File: src/rtl/irq_pend_ctrl_if.sv
// irq_pend_ctrl_if
// Bundles the request, handshake and status signals of the interrupt
// pending stage.
//   master : the side that drives requests, mask, enable and ack
//            (the consumer/environment).
//   slave  : the irq_pend_ctrl block itself.
// Signals:
//   req[7:0]       request lines, a 0->1 transition is an event
//   mask[7:0]      per-line presentation enable
//   en             global enable for starting a new presentation
//   irq_valid      an index is being presented
//   irq_id[2:0]    presented index, meaningful while irq_valid=1
//   irq_ack        consumer accepts the presented index
//   pend[7:0]      current pending register
//   irq_lost[7:0]  one-cycle pulse: event on a line already pending
interface irq_pend_ctrl_if;
    logic [7:0] req;
    logic [7:0] mask;
    logic       en;
    logic       irq_valid;
    logic [2:0] irq_id;
    logic       irq_ack;
    logic [7:0] pend;
    logic [7:0] irq_lost;

    modport master (
        output req, mask, en, irq_ack,
        input  irq_valid, irq_id, pend, irq_lost
    );

    modport slave (
        input  req, mask, en, irq_ack,
        output irq_valid, irq_id, pend, irq_lost
    );
endinterface

File: src/rtl/irq_pend_ctrl.sv
// irq_pend_ctrl
// Edge-detects eight request lines into a pending register and presents
// the highest-numbered unmasked pending line on a valid/ack handshake.
// Ports:
//   clk    rising-edge clock
//   rst_n  asynchronous active-low reset
//   bus    irq_pend_ctrl_if.slave (req, mask, en, irq_ack in;
//          irq_valid, irq_id, pend, irq_lost out)
//
// state   | meaning
// --------+-----------------------------------------------------------
// IDLE    | nothing presented; picks highest pend&mask when en=1
// PRESENT | irq_id held on irq_valid until irq_ack, no preemption
module irq_pend_ctrl (
    input  logic            clk,
    input  logic            rst_n,
    irq_pend_ctrl_if.slave  bus
);

    typedef enum logic {IDLE, PRESENT} state_t;

    state_t     state;
    logic       valid_q;
    logic [2:0] id_q;
    logic [7:0] req_q;
    logic [7:0] pend_q;
    logic [7:0] lost_q;

    logic [7:0] rise;
    logic [7:0] clr;
    logic [7:0] cand;
    logic [2:0] sel_id;

    assign rise = bus.req & ~req_q;
    assign cand = pend_q & bus.mask;

    // Bit being acknowledged this cycle; only a live presentation can clear.
    always_comb begin
        clr = '0;
        if (valid_q && bus.irq_ack)
            clr[id_q] = 1'b1;
    end

    // Highest set index wins: later iterations overwrite earlier ones.
    always_comb begin
        sel_id = '0;
        for (int i = 0; i < 8; i++)
            if (cand[i])
                sel_id = 3'(i);
    end

    // A rise on the bit being cleared re-arms it (new event, not lost).
    always_ff @(posedge clk or negedge rst_n) begin
        if (!rst_n) begin
            req_q  <= '0;
            pend_q <= '0;
            lost_q <= '0;
        end else begin
            req_q  <= bus.req;
            pend_q <= (pend_q & ~clr) | rise;
            lost_q <= rise & pend_q & ~clr;
        end
    end

    always_ff @(posedge clk or negedge rst_n) begin
        if (!rst_n) begin
            state   <= IDLE;
            valid_q <= 1'b0;
            id_q    <= '0;
        end else begin
            case (state)
                IDLE: begin
                    if (bus.en && (cand != 8'h00)) begin
                        id_q    <= sel_id;
                        valid_q <= 1'b1;
                        state   <= PRESENT;
                    end
                end
                PRESENT: begin
                    if (bus.irq_ack) begin
                        valid_q <= 1'b0;
                        state   <= IDLE;
                    end
                end
                default: begin
                    valid_q <= 1'b0;
                    state   <= IDLE;
                end
            endcase
        end
    end

    assign bus.irq_valid = valid_q;
    assign bus.irq_id    = id_q;
    assign bus.pend      = pend_q;
    assign bus.irq_lost  = lost_q;

endmodule

File: src/flat_wrapper.sv
// flat-port wrapper written by rule: the top's interface ports become plain ports
module irq_pend_ctrl_flat 
  (clk, rst_n, bus_req, bus_mask, bus_en, bus_irq_ack, bus_irq_valid, bus_irq_id, bus_pend, bus_irq_lost);
  irq_pend_ctrl_if bus_i ();
  input  logic clk;
  input  logic rst_n;
  input wire logic [$bits(bus_i.req)-1:0] bus_req;
  input wire logic [$bits(bus_i.mask)-1:0] bus_mask;
  input wire logic [$bits(bus_i.en)-1:0] bus_en;
  input wire logic [$bits(bus_i.irq_ack)-1:0] bus_irq_ack;
  output wire logic [$bits(bus_i.irq_valid)-1:0] bus_irq_valid;
  output wire logic [$bits(bus_i.irq_id)-1:0] bus_irq_id;
  output wire logic [$bits(bus_i.pend)-1:0] bus_pend;
  output wire logic [$bits(bus_i.irq_lost)-1:0] bus_irq_lost;
  assign bus_i.req = bus_req;
  assign bus_i.mask = bus_mask;
  assign bus_i.en = bus_en;
  assign bus_i.irq_ack = bus_irq_ack;
  assign bus_irq_valid = bus_i.irq_valid;
  assign bus_irq_id = bus_i.irq_id;
  assign bus_pend = bus_i.pend;
  assign bus_irq_lost = bus_i.irq_lost;
  irq_pend_ctrl u_core (.clk(clk), .rst_n(rst_n), .bus(bus_i));
endmodule
File: config.mk
export PLATFORM = ihp-sg13g2
export DESIGN_NAME = irq_pend_ctrl_flat
export DESIGN_NICKNAME = d
export VERILOG_FILES = /design/src/rtl/irq_pend_ctrl_if.sv /design/src/rtl/irq_pend_ctrl.sv /design/src/flat_wrapper.sv
export SDC_FILE = /design/constraint.sdc
export NUM_CORES = 1
export LEC_CHECK = 0
export ABC_AREA = 1
export BUFFER_PORTS_ARGS = -buffer_cell sg13g2_buf_1
export CAP_MARGIN = 10
export CORE_MARGIN = 22
export CORE_UTILIZATION = 53
export DETAILED_ROUTE_END_ITERATION = 16
export PLACE_DENSITY = 0.85
export SYNTH_ARGS = -nofsm -noshare
export SYNTH_HDL_FRONTEND = slang
export SYNTH_SLANG_ARGS = --single-unit
export TNS_END_PERCENT = 10
File: constraint.sdc
create_clock -name clk -period 2 [get_ports clk]
set_clock_uncertainty 0.1 [all_clocks]
set_input_delay 0.6 -clock clk [delete_from_list [all_inputs] [get_ports clk]]
set_output_delay 0.6 -clock clk [all_outputs]
set_load 0.1 [all_outputs]
==> impl_results.md, run 1 <==
* Syn. warnings at 1
* Category of the worst setup path launch point: register
* Worst slew margin relative to its limit at approximately 83%
* Register-to-Register Path Depth at 4
* Delay-heaviest family, CP: buffers and inverters
* Hold Path Sink: u_core.bus.irq_lost[6]
* Cells resized by post-CTS repair at 0
* CTS hold repair buffers at 0
* Initial cell density of the core at around 55%
* Die width at about 110 microns
* Slowest CP cell: buf_1
* Register bit total from synthesis at 29
* Cell breakdown of the critical path: buf_1
* Sum Neg Setup Slack at 0 ns
* Total DRC errors in the routed layout at 0
* Worst EP arrival at 0.82 ns
* Post-route total power at approximately 1.5 mW
* Max VDD drop at about 4000 uV
* Tightest Pin Transition at 0.432 ns
* Area growth from synthesis to layout at 19.9%
* Achievable Freq at between 600 and 700 MHz
* Area of all placed cells without fillers at 2490 sq um
* Hold Violations, Final at 0
* Initial antenna violation count at 0
* First DRT Iteration DRCs at 35
* Wire length of the first global-routing pass at ~6.1 mm
* 1st-pass router iterations at 4
* HPWL reported at the end of detailed placement at 3.16 mm
* H-tree depth at 3
* Total leakage power at 95.1 nW
* I/O pin total at 40
* Post-route antenna net violation count at 0
* Area of the placeable core at ~3800 sq um
* Endpoint of the worst register-to-register path: u_core.bus.pend[2]
* Final setup fails at 0
* Vias per cell at 5.25
* Row count at 16
* TritonCTS clock tree: built
* CTS Buffer Depth at 2
* Largest net degree at the start of global routing at 9
* Fill cells at roughly 190
* Global placement routability congestion at 0.514
* Non-filler cells in the finished layout at between 150 and 200
* Startpoint of the worst hold path: u_core.req_q[6]
* Floorplan die area at about 11000 sq um
* Final WL at between 3 and 4 mm
* Overall Global Routing Usage at approximately 5.4%
* R2R setup slack at 1.06 ns
* PD cells at 604 nW/um^2
* Post-synthesis instance area at around 2100 sq um
* Clock buffers created by TritonCTS at 9
* Endpoint class of the critical path: output port
* Hold_ws at around 0.15 ns
* Worst path bufs/invs at 1
* Syn avg cell area at ~19 sq um
* Depth of the worst hold-timing path at 1
* Number of clock sinks seen by CTS at 29
* Worst-skew pair later-pin latency at around 0.22 ns
* Period minus WS final at roughly 1.5 ns
* Synth top area share at between 60% and 70%
* Synthesized instance count at around 110
* Sequential-to-total area share from yosys stat at between 60% and 70%
* Antenna cell count at 0
* Final clock period utilization by the worst path at roughly three quarters
* Die height at between 100 and 150 microns
* Post-CTS Setup Bufs at 0
* Overall overflow remaining after global route at 0
* Placed cell count at 150
* Number of max-capacitance violations reported at 0
* Final net count at 181
* Metal3 layer wire length in the routed design at between 1.5 and 2 mm
* Critical path peak fanout at 5
* Highest signal layer in the routed design: Metal4
* Unrepaired setup endpoints after global routing: no
* Share of layout cells above drive strength 1 at between 10% and 20%
* Routed Metal4 length at around 150 microns
* Detailed-route wire length per cell at approximately 24 microns
* Delay of the slowest cell on the worst path at 0.37 ns
* Via count of the first global-routing pass at ~920
* Start-to-end type of the worst setup path: register to output port
* Count of cell types in the netlist at 12
* Vias after detailed routing at 850
* Run status: finished clean
* Max-fanout violation count at 0
* # port buffers at 39
* Yosys top cell by area: dfrbpq_1
* Pins Over Slew Limit at 0
* Post-Syn Nets at 127
* Type of the tightest min-delay check: register to register
* Tapcell count at 0
* Clock transition at path regs at around 0.050 ns
* Total routed wire length on the Metal2 layer at 2.12 mm
* Data required time of the worst path at approximately 1.3 ns
* FF-to-FF Start: u_core.bus.irq_id[0]
* Clk root buf: buf_2
* Largest cells by area after synthesis: dfrbpq_1 (69%), o21ai_1 (8.3%), nand2_2 (6.3%)
* Placed standard-cell area at 2390 sq um
[per-stage QoR]
stage | worst slack [ns] | util, %
3_5_place_dp | 0.585 | 63.3
6_report | 0.480 | 65.9
4_1_cts | 0.462 | 65.9
2_1_floorplan | 0.774 | -
3_3_place_gp | 0.618 | 63.3
5_1_grt | 0.422 | 65.9
[cell families after synthesis]
kind of cell           after synthesis  share of synthesized area [%]
and+or+nand+nor                     40                           17.6
DFF                                 29                           68.5
AOI/OAI and AO/OA                   22                           9.71
buffers and inverters               16                           4.20
[report_power, final]
| part | switching, mW | total (mW) | internal (mW) |
|---|---|---|---|
| Sequential | 0.0339 | 0.891 | 0.857 |
| Combinational | 0.331 | 0.395 | 0.0635 |
| Clock | 0.124 | 0.217 | 0.0924 |
[routing by layer]
metal,vias up,global-route usage [%]
Metal2,352,14.0
Metal5,-,0
Metal4,0,0.401
Metal3,21,7.96
Metal1,477,-
[cell usage in the layout, fill, tap and decap left out]
master    count
nor3_1        8
a22oi_1       1
nand3_1       3
nor2_1        1
nand2_1      12
inv_1        19
buf_1        42
nor2_2        2
dfrbpq_1     29
o21ai_1      19
nor2b_1       2
nand2_2      12
buf_2        10
a21oi_1       2
[synth_stat cells]
cell	instances
nor2_2	2
dfrbpq_1	29
o21ai_1	19
nand2_2	12
nor3_1	8
nor2_1	1
a21oi_1	2
a22oi_1	1
nand2_1	12
nand3_1	3
inv_1	16
nor2b_1	2
[worst register-to-register path: cells and delay by family (launching register included)]
| family | cells | stage delay, ns |
|---|---|---|
| compound gates | 2 | 0.27 |
| buf+inv | 1 | 0.06 |
| flops | 1 | 0.20 |
| simple gates | 1 | 0.20 |
[registers in the layout, indices dropped and copies added, names as in the netlist]
name,cells
u_core.bus.pend,8
u_core.req_q,8
u_core.bus.irq_id,3
u_core.state,1
u_core.bus.irq_valid,1
u_core.bus.irq_lost,8
[layout make-up]
| class | count | area [sq um] | area share, % |
|---|---|---|---|
| Sequential cell | 29 | 1420 | 57.2 |
| Multi-Input combinational cell | 62 | 566 | 22.8 |
| Timing Repair Buffer | 43 | 314 | 12.6 |
| Inverter | 16 | 87.1 | 3.50 |
| Clock buffer | 9 | 81.6 | 3.28 |
| Clock inverter | 3 | 16.3 | 0.657 |
[worst max-delay path by stage]
| stage | startpoint | endpoint | depth (start not counted) |
|---|---|---|---|
| 2_1_floorplan | bus_mask[5] | u_core.bus.irq_id[2] | 7 |
| 3_3_place_gp | bus_irq_ack | u_core.bus.pend[3] | 4 |
| 3_5_place_dp | bus_irq_ack | u_core.bus.pend[3] | 4 |
| 4_1_cts | u_core.bus.irq_id[1] | bus_irq_id[1] | 1 |
| 5_1_grt | u_core.bus.irq_id[2] | bus_irq_id[2] | 1 |
| 6_report | u_core.bus.irq_id[1] | bus_irq_id[1] | 1 |
Power figures use the tool's default switching activity.
==> inputs of run 2 (changes only) <==
Settings changed: ABC_AREA 1 to 0, CORE_UTILIZATION 53 to 49, PLACE_DENSITY 0.85 to 0.8.
Clock period 2 ns to 1.53 ns, I/O delays scaled along.
==> impl_results.md, run 2 <==
* Post-CTS Setup Bufs at 0 (unchanged)
* Post-synthesis instance area at 1990 sq um (-4.0%)
* Initial antenna violation count at 0 (unchanged)
* Max-fanout violation count at 0 (unchanged)
* Portion of total power attributed to the clock network at 13.7% (-0.7 points)
* 1st-pass router iterations at 4 (unchanged)
* PD cells at 860 nW/um^2 (+42%)
* # port buffers at 39 (unchanged)
* Largest net degree at the start of global routing at 9 (unchanged)
* Row count at 16 (unchanged)
* Most frequent cells in the layout: buf_1 (32), dfrbpq_1 (29), buf_2 (21)
* Yosys top cell by area: dfrbpq_1
* Critical path peak fanout at 1 (-4)
* Endpoint class of the critical path: output port
* Most common cell after layout, fill and taps aside: buf_1
* Clock transition at path regs at 0.05 ns (about the same)
* Initial cell density of the core at 51.9% (-3.0 points)
* Clock buffers created by TritonCTS at 9 (unchanged)
* Area growth from synthesis to layout at 22.1%
* Power share of the combinational group at 28.7% (+2.4 points)
* Cell breakdown of the critical path: buf_1
* Hold Violations, Final at 0 (unchanged)
* Final clock period utilization by the worst path at 85.8%
* Global placement routability congestion at 0.550 (+7.1%)
* Area of the placeable core at 3830 sq um (+1.5%)
* Largest cells by area after synthesis: dfrbpq_1 (71%), nand2b_1 (5.0%), nand2_1 (4.7%)
* Worst slew margin relative to its limit at 82.5% (-0.22 points)
* Cell internal pwr at 1.38 mW (+37%)
* Total leakage power at 98.8 nW (+4.0%)
* Sequential-to-total area share from yosys stat at 71.4% (+2.9 points)
* Cells resized by post-CTS repair at 0 (unchanged)
* Wire length of the first global-routing pass at 5.87 mm (-3.7%)
* Final net count at 167 (-7.7%)
* Worst-skew pair later-pin latency at 0.22 ns (about the same)
* Die height at 108 microns (+1.1%)
* HPWL reported at the end of detailed placement at 3.14 mm (-0.46%)
* Metal3 layer wire length in the routed design at 2.04 mm (+30%)
* Run status: finished clean
* Post-Syn Nets at 112 (-12%)
* Synthesized instance count at 92 (-14%)
* Dominant synthesized flop cell: dfrbpq_1
* Vias after detailed routing at 827 (-2.7%)
* Pre-CTS setup slack at 0.169 ns (-0.416 ns)
* Type of the tightest min-delay check: register to register
* Worst EP arrival at 0.75 ns (-0.07 ns)
* Cell with the most instances after synthesis: dfrbpq_1
* Overall overflow remaining after global route at 0 (unchanged)
* Syn. warnings at 1 (unchanged)
* Relative contribution of sequential cells to total power at 57.6% (-1.7 points)
* Tapcell count at 0 (unchanged)
* Pins Over Slew Limit at 0 (unchanged)
* Placed cell count at 136 (-9.3%)
* Switching power of the nets at 705 uW (+44%)
* H-tree depth at 3 (unchanged)
* Number of clock sinks seen by CTS at 29 (unchanged)
* Register bit total from synthesis at 29 (unchanged)
* Category of the worst setup path launch point: register
* Non-filler cells in the finished layout at 148 (-8.6%)
* Achievable Freq at approximately 760 MHz
* Share of layout cells above drive strength 1 at 14.2% (-0.63 points)
* Syn avg cell area at 21.6 sq um (+12%)
* Tightest Pin Transition at 0.438 ns (+0.00544 ns)
* Sum Neg Setup Slack at 0 ns (unchanged)
* Vias per cell at 5.59 (+6.5%)
* Delay of the slowest cell on the worst path at 0.35 ns (-0.02 ns)
* Switching power as a share of total power at 33.7% (+1.2 points)
* Unrepaired setup endpoints after global routing: no
* Floorplan die area at 11600 sq um (+2.2%)
* Total DRC errors in the routed layout at 0 (unchanged)
* Final core utilization at 63.4% (-2.5 points)
* Final worst-path setup slack at 0.217 ns (-0.263 ns)
* Delay-heaviest family, CP: buffers and inverters
* Via count of the first global-routing pass at 889 (-3.7%)
* Data required time of the worst path at 0.97 ns (-0.33 ns)
* First DRT Iteration DRCs at 67 (+91%)
* Die width at 108 microns (+1.1%)
* I/O pin total at 40 (unchanged)
* Clk root buf: buf_2
* Final setup fails at 0 (unchanged)
* CTS Buffer Depth at 2 (unchanged)
* TritonCTS clock tree: built
* Detailed-route wire length per cell at 26.2 microns (+10%)
* Antenna cell count at 0 (unchanged)
* Count of cell types in the netlist at 13 (+1)
* Top cells by count, synth: dfrbpq_1 (29), nand2_1 (13), nand2b_1 (11), o21ai_1 (10)
* Period minus WS final at between 1 and 1.5 ns
* Start-to-end type of the worst setup path: register to output port
* Final WL at 3.87 mm (+0.94%)
* Number of max-capacitance violations reported at 0 (unchanged)
* Total routed wire length on the Metal2 layer at 1.76 mm (-17%)
* Post-route antenna net violation count at 0 (unchanged)
* CTS hold repair buffers at 0 (unchanged)
* Max VDD drop at 3790 uV (-4.9%)
* Overall Global Routing Usage at 5.12% (-0.24 points)
* Synth top area share at 71.4% (+2.9 points)
* Worst path bufs/invs at 1 (unchanged)
* Routed Metal4 length at 72 microns (-53%)
* Slowest CP cell: buf_1
-- run 2: cell count changes in the layout (fill, tap and decap cells not counted), sizes merged, moves of 2 or more --
cell    change
inv        -13
nand2      -11
nand2b     +11
o21ai       -9
nor3        -8
a22oi       +7
nor2        +5
mux2        +3
a21oi       -2
and2        +2
nor2b       -2
-- run 2: power groups by stage --
stage,Combinational (mW),Clock [mW],Sequential (mW)
after floorplan,0.120,0,1.56
final,0.600,0.285,1.20
after global placement,0.598,0,1.21
after detailed placement,0.603,0,1.22
after global routing,0.628,0.327,1.21
after CTS,0.604,0.293,1.20
-- run 2: worst paths after layout --
check	startpoint	to	slack, ns	cells past startpoint
min in group asynchronous	rst_n	u_core.req_q[2]	0.41	1
worst max-delay path	u_core.bus.irq_lost[3]	bus_irq_lost[3]	0.22	1
max in group asynchronous	rst_n	u_core.req_q[5]	0.66	2
worst min register to register	u_core.state	u_core.bus.irq_valid	0.19	1
worst max register to register	u_core.bus.pend[6]	u_core.bus.irq_id[0]	0.47	4
worst min-delay path	u_core.state	u_core.bus.irq_valid	0.19	1
-- run 2: cell families (layout without fill, tap and decap cells) --
logic type / count (synthesis) / in the layout / share of synthesized area [%]
AOI/OAI and AO/OA: 18 / 18 / 8.92
and+or+nand+nor: 39 / 39 / 16.1
DFF: 29 / 29 / 71.4
buffers and inverters: 3 / 59 / 0.821
muxes: 3 / 3 / 2.74
-- run 2: per-stage QoR --
stage | hold slack (ns) | area, sq um | total power, mW
6_report | 0.193 | 2430 | 2.09
5_1_grt | 0.196 | 2430 | 2.17
4_1_cts | 0.198 | 2430 | 2.10
3_5_place_dp | 0.179 | 2330 | 1.82
3_3_place_gp | 0.173 | 2330 | 1.81
2_1_floorplan | 0.162 | 1990 | 1.67
-- run 2: layout make-up --
cell class / count / area (sq um)
multi-input cells: 60 / 553
clock inverters: 3 / 16.3
fillers: 202 / 1400
flip-flops and latches: 29 / 1420
repair buffers: 44 / 341
clock buffers: 9 / 81.6
inverters: 3 / 16.3
-- run 2: metal layers --
metal,global-route usage [%],vias to the layer above,part of all wire (%)
Metal5,0,-,0
Metal1,-,451,-
Metal4,0,0,1.9
Metal2,11.2,359,45
Metal3,9.45,17,53
==> inputs of run 3 (changes only) <==
Settings changed: PLACE_DENSITY 0.8 to unset, PLACE_DENSITY_LB_ADDON set to 0.3.
==> impl_results.md, run 3 (same netlist as run 2, synthesis figures left out) <==
* Run status: finished clean
* Number of max-capacitance violations reported at 0 (unchanged)
* Total routed wire length on the Metal2 layer at 1.99 mm (+13%)
* CTS Buffer Depth at 2 (unchanged)
* Global placement routability congestion at 0.527 (-4.2%)
* Routed Metal4 length at 24 microns (-67%)
* Clk root buf: buf_2
* Tapcell count at 0 (unchanged)
* Data required time of the worst path at 0.97 ns (about the same)
* Clock buffers created by TritonCTS at 9 (unchanged)
* Category of the worst setup path launch point: register
* Wire length of the first global-routing pass at 6.03 mm (+2.8%)
* Worst EP arrival at 0.75 ns (about the same)
* H-tree depth at 3 (unchanged)
* Post-route antenna net violation count at 0 (unchanged)
* Max VDD drop at 7050 uV (+86%)
* Vias per cell at 5.46 (-2.4%)
* # port buffers at 39 (unchanged)
* Initial cell density of the core at 51.9% (unchanged)
* PD cells at 860 nW/um^2 (about the same)
* Final WL at 3.94 mm (+1.8%)
* Floorplan die area at 11600 sq um (unchanged)
* Row count at 16 (unchanged)
* Die height at 108 microns (unchanged)
* Worst slew margin relative to its limit at 83.1% (+0.55 points)
* Hold Violations, Final at 0 (unchanged)
* Overall Global Routing Usage at 5.24% (+0.12 points)
* TritonCTS clock tree: built
* Largest net degree at the start of global routing at 9 (unchanged)
* Pins Over Slew Limit at 0 (unchanged)
* Cells resized by post-CTS repair at 0 (unchanged)
* Via count of the first global-routing pass at 901 (+1.3%)
* Area growth from synthesis to layout at 22.4%
* Total leakage power at 98.2 nW (-0.69%)
* Final clock period utilization by the worst path at 85.6% (-0.24 points)
* HPWL reported at the end of detailed placement at 3.22 mm (+2.4%)
* Delay-heaviest family, CP: buffers and inverters
* Sum Neg Setup Slack at 0 ns (unchanged)
* Slowest CP cell: buf_1
* Critical path peak fanout at 1 (unchanged)
* Worst path bufs/invs at 1 (unchanged)
* Most frequent cells in the layout: buf_1 (33), dfrbpq_1 (29), buf_2 (21)
* I/O pin total at 40 (unchanged)
* Delay of the slowest cell on the worst path at 0.34 ns (about the same)
* Detailed-route wire length per cell at 26.4 microns (+1.1%)
* Non-filler cells in the finished layout at 149 (+0.68%)
* CTS hold repair buffers at 0 (unchanged)
* Initial antenna violation count at 0 (unchanged)
* First DRT Iteration DRCs at 26 (-61%)
* 1st-pass router iterations at 4 (unchanged)
* Most common cell after layout, fill and taps aside: buf_1
* Max-fanout violation count at 0 (unchanged)
* Start-to-end type of the worst setup path: register to output port
* Metal3 layer wire length in the routed design at 1.93 mm (-5.6%)
* Clock transition at path regs at 0.06 ns (about the same)
* Final setup fails at 0 (unchanged)
* Overall overflow remaining after global route at 0 (unchanged)
* Vias after detailed routing at 813 (-1.7%)
* Unrepaired setup endpoints after global routing: no
* Worst-skew pair later-pin latency at 0.23 ns (about the same)
* Type of the tightest min-delay check: register to register
* Die width at 108 microns (unchanged)
* Period minus WS final at 1.31 ns (-0.00366 ns)
* Share of layout cells above drive strength 1 at 14.1% (-0.095 points)
* Tightest Pin Transition at 0.424 ns (-0.0138 ns)
* Endpoint class of the critical path: output port
* Cell breakdown of the critical path: buf_1
* Area of the placeable core at 3830 sq um (unchanged)
* Final net count at 168 (+0.60%)
* Achievable Freq at 764 MHz (+0.28%)
* Post-CTS Setup Bufs at 0 (unchanged)
* Placed cell count at 137 (+0.74%)
* Total DRC errors in the routed layout at 0 (unchanged)
* Antenna cell count at 0 (unchanged)
* Number of clock sinks seen by CTS at 29 (unchanged)
-- run 3: changes by cell type in the layout (fill, tap and decap cells not counted) --
cell | before | now
buf_1 | 32 | 33
-- run 3: area by class of cell --
class / count / area (sq um)
clock buffer: 9 / 81.6
timing repair buffer: 45 / 348
inverter: 3 / 16.3
multi-input combinational: 60 / 553
sequential: 29 / 1420
clock inverter: 3 / 16.3
fill: 199 / 1400
-- run 3: stage by stage --
stage	utilization, %	instance area [sq um]	power, mW	worst slack [ns]	hold WS, ns
2_1_floorplan	-	1990	1.67	0.209	0.162
3_3_place_gp	61.0	2340	1.81	0.205	0.177
3_5_place_dp	61.0	2340	1.82	0.165	0.177
4_1_cts	63.6	2440	2.11	0.203	0.188
5_1_grt	63.6	2440	2.17	0.158	0.195
6_report	63.6	2440	2.10	0.221	0.184
-- run 3: routing by layer --
layer / vias to the layer above / track usage [%] / part of all wire [%]
Metal1: 449 / - / -
Metal2: 354 / 12.5 / 50
Metal3: 10 / 8.87 / 49
Metal4: 0 / 0 / 0.61
Metal5: - / 0 / 0
-- run 3: worst paths after layout --
check,from,slack [ns],to,cells past startpoint
worst max register to register,u_core.bus.pend[7],0.45,u_core.bus.irq_id[2],4
worst min-delay path,u_core.state,0.18,u_core.bus.irq_valid,1
worst max-delay path,u_core.bus.irq_lost[4],0.22,bus_irq_lost[4],1
min in group asynchronous,rst_n,0.43,u_core.bus.pend[2],1
worst min register to register,u_core.state,0.18,u_core.bus.irq_valid,1
max in group asynchronous,rst_n,0.62,u_core.bus.irq_lost[6],2
-- run 3: report_power, final --
part / internal [mW] / switching [mW]
registers: 1.14 / 0.0660
clock network: 0.121 / 0.168
logic: 0.124 / 0.478
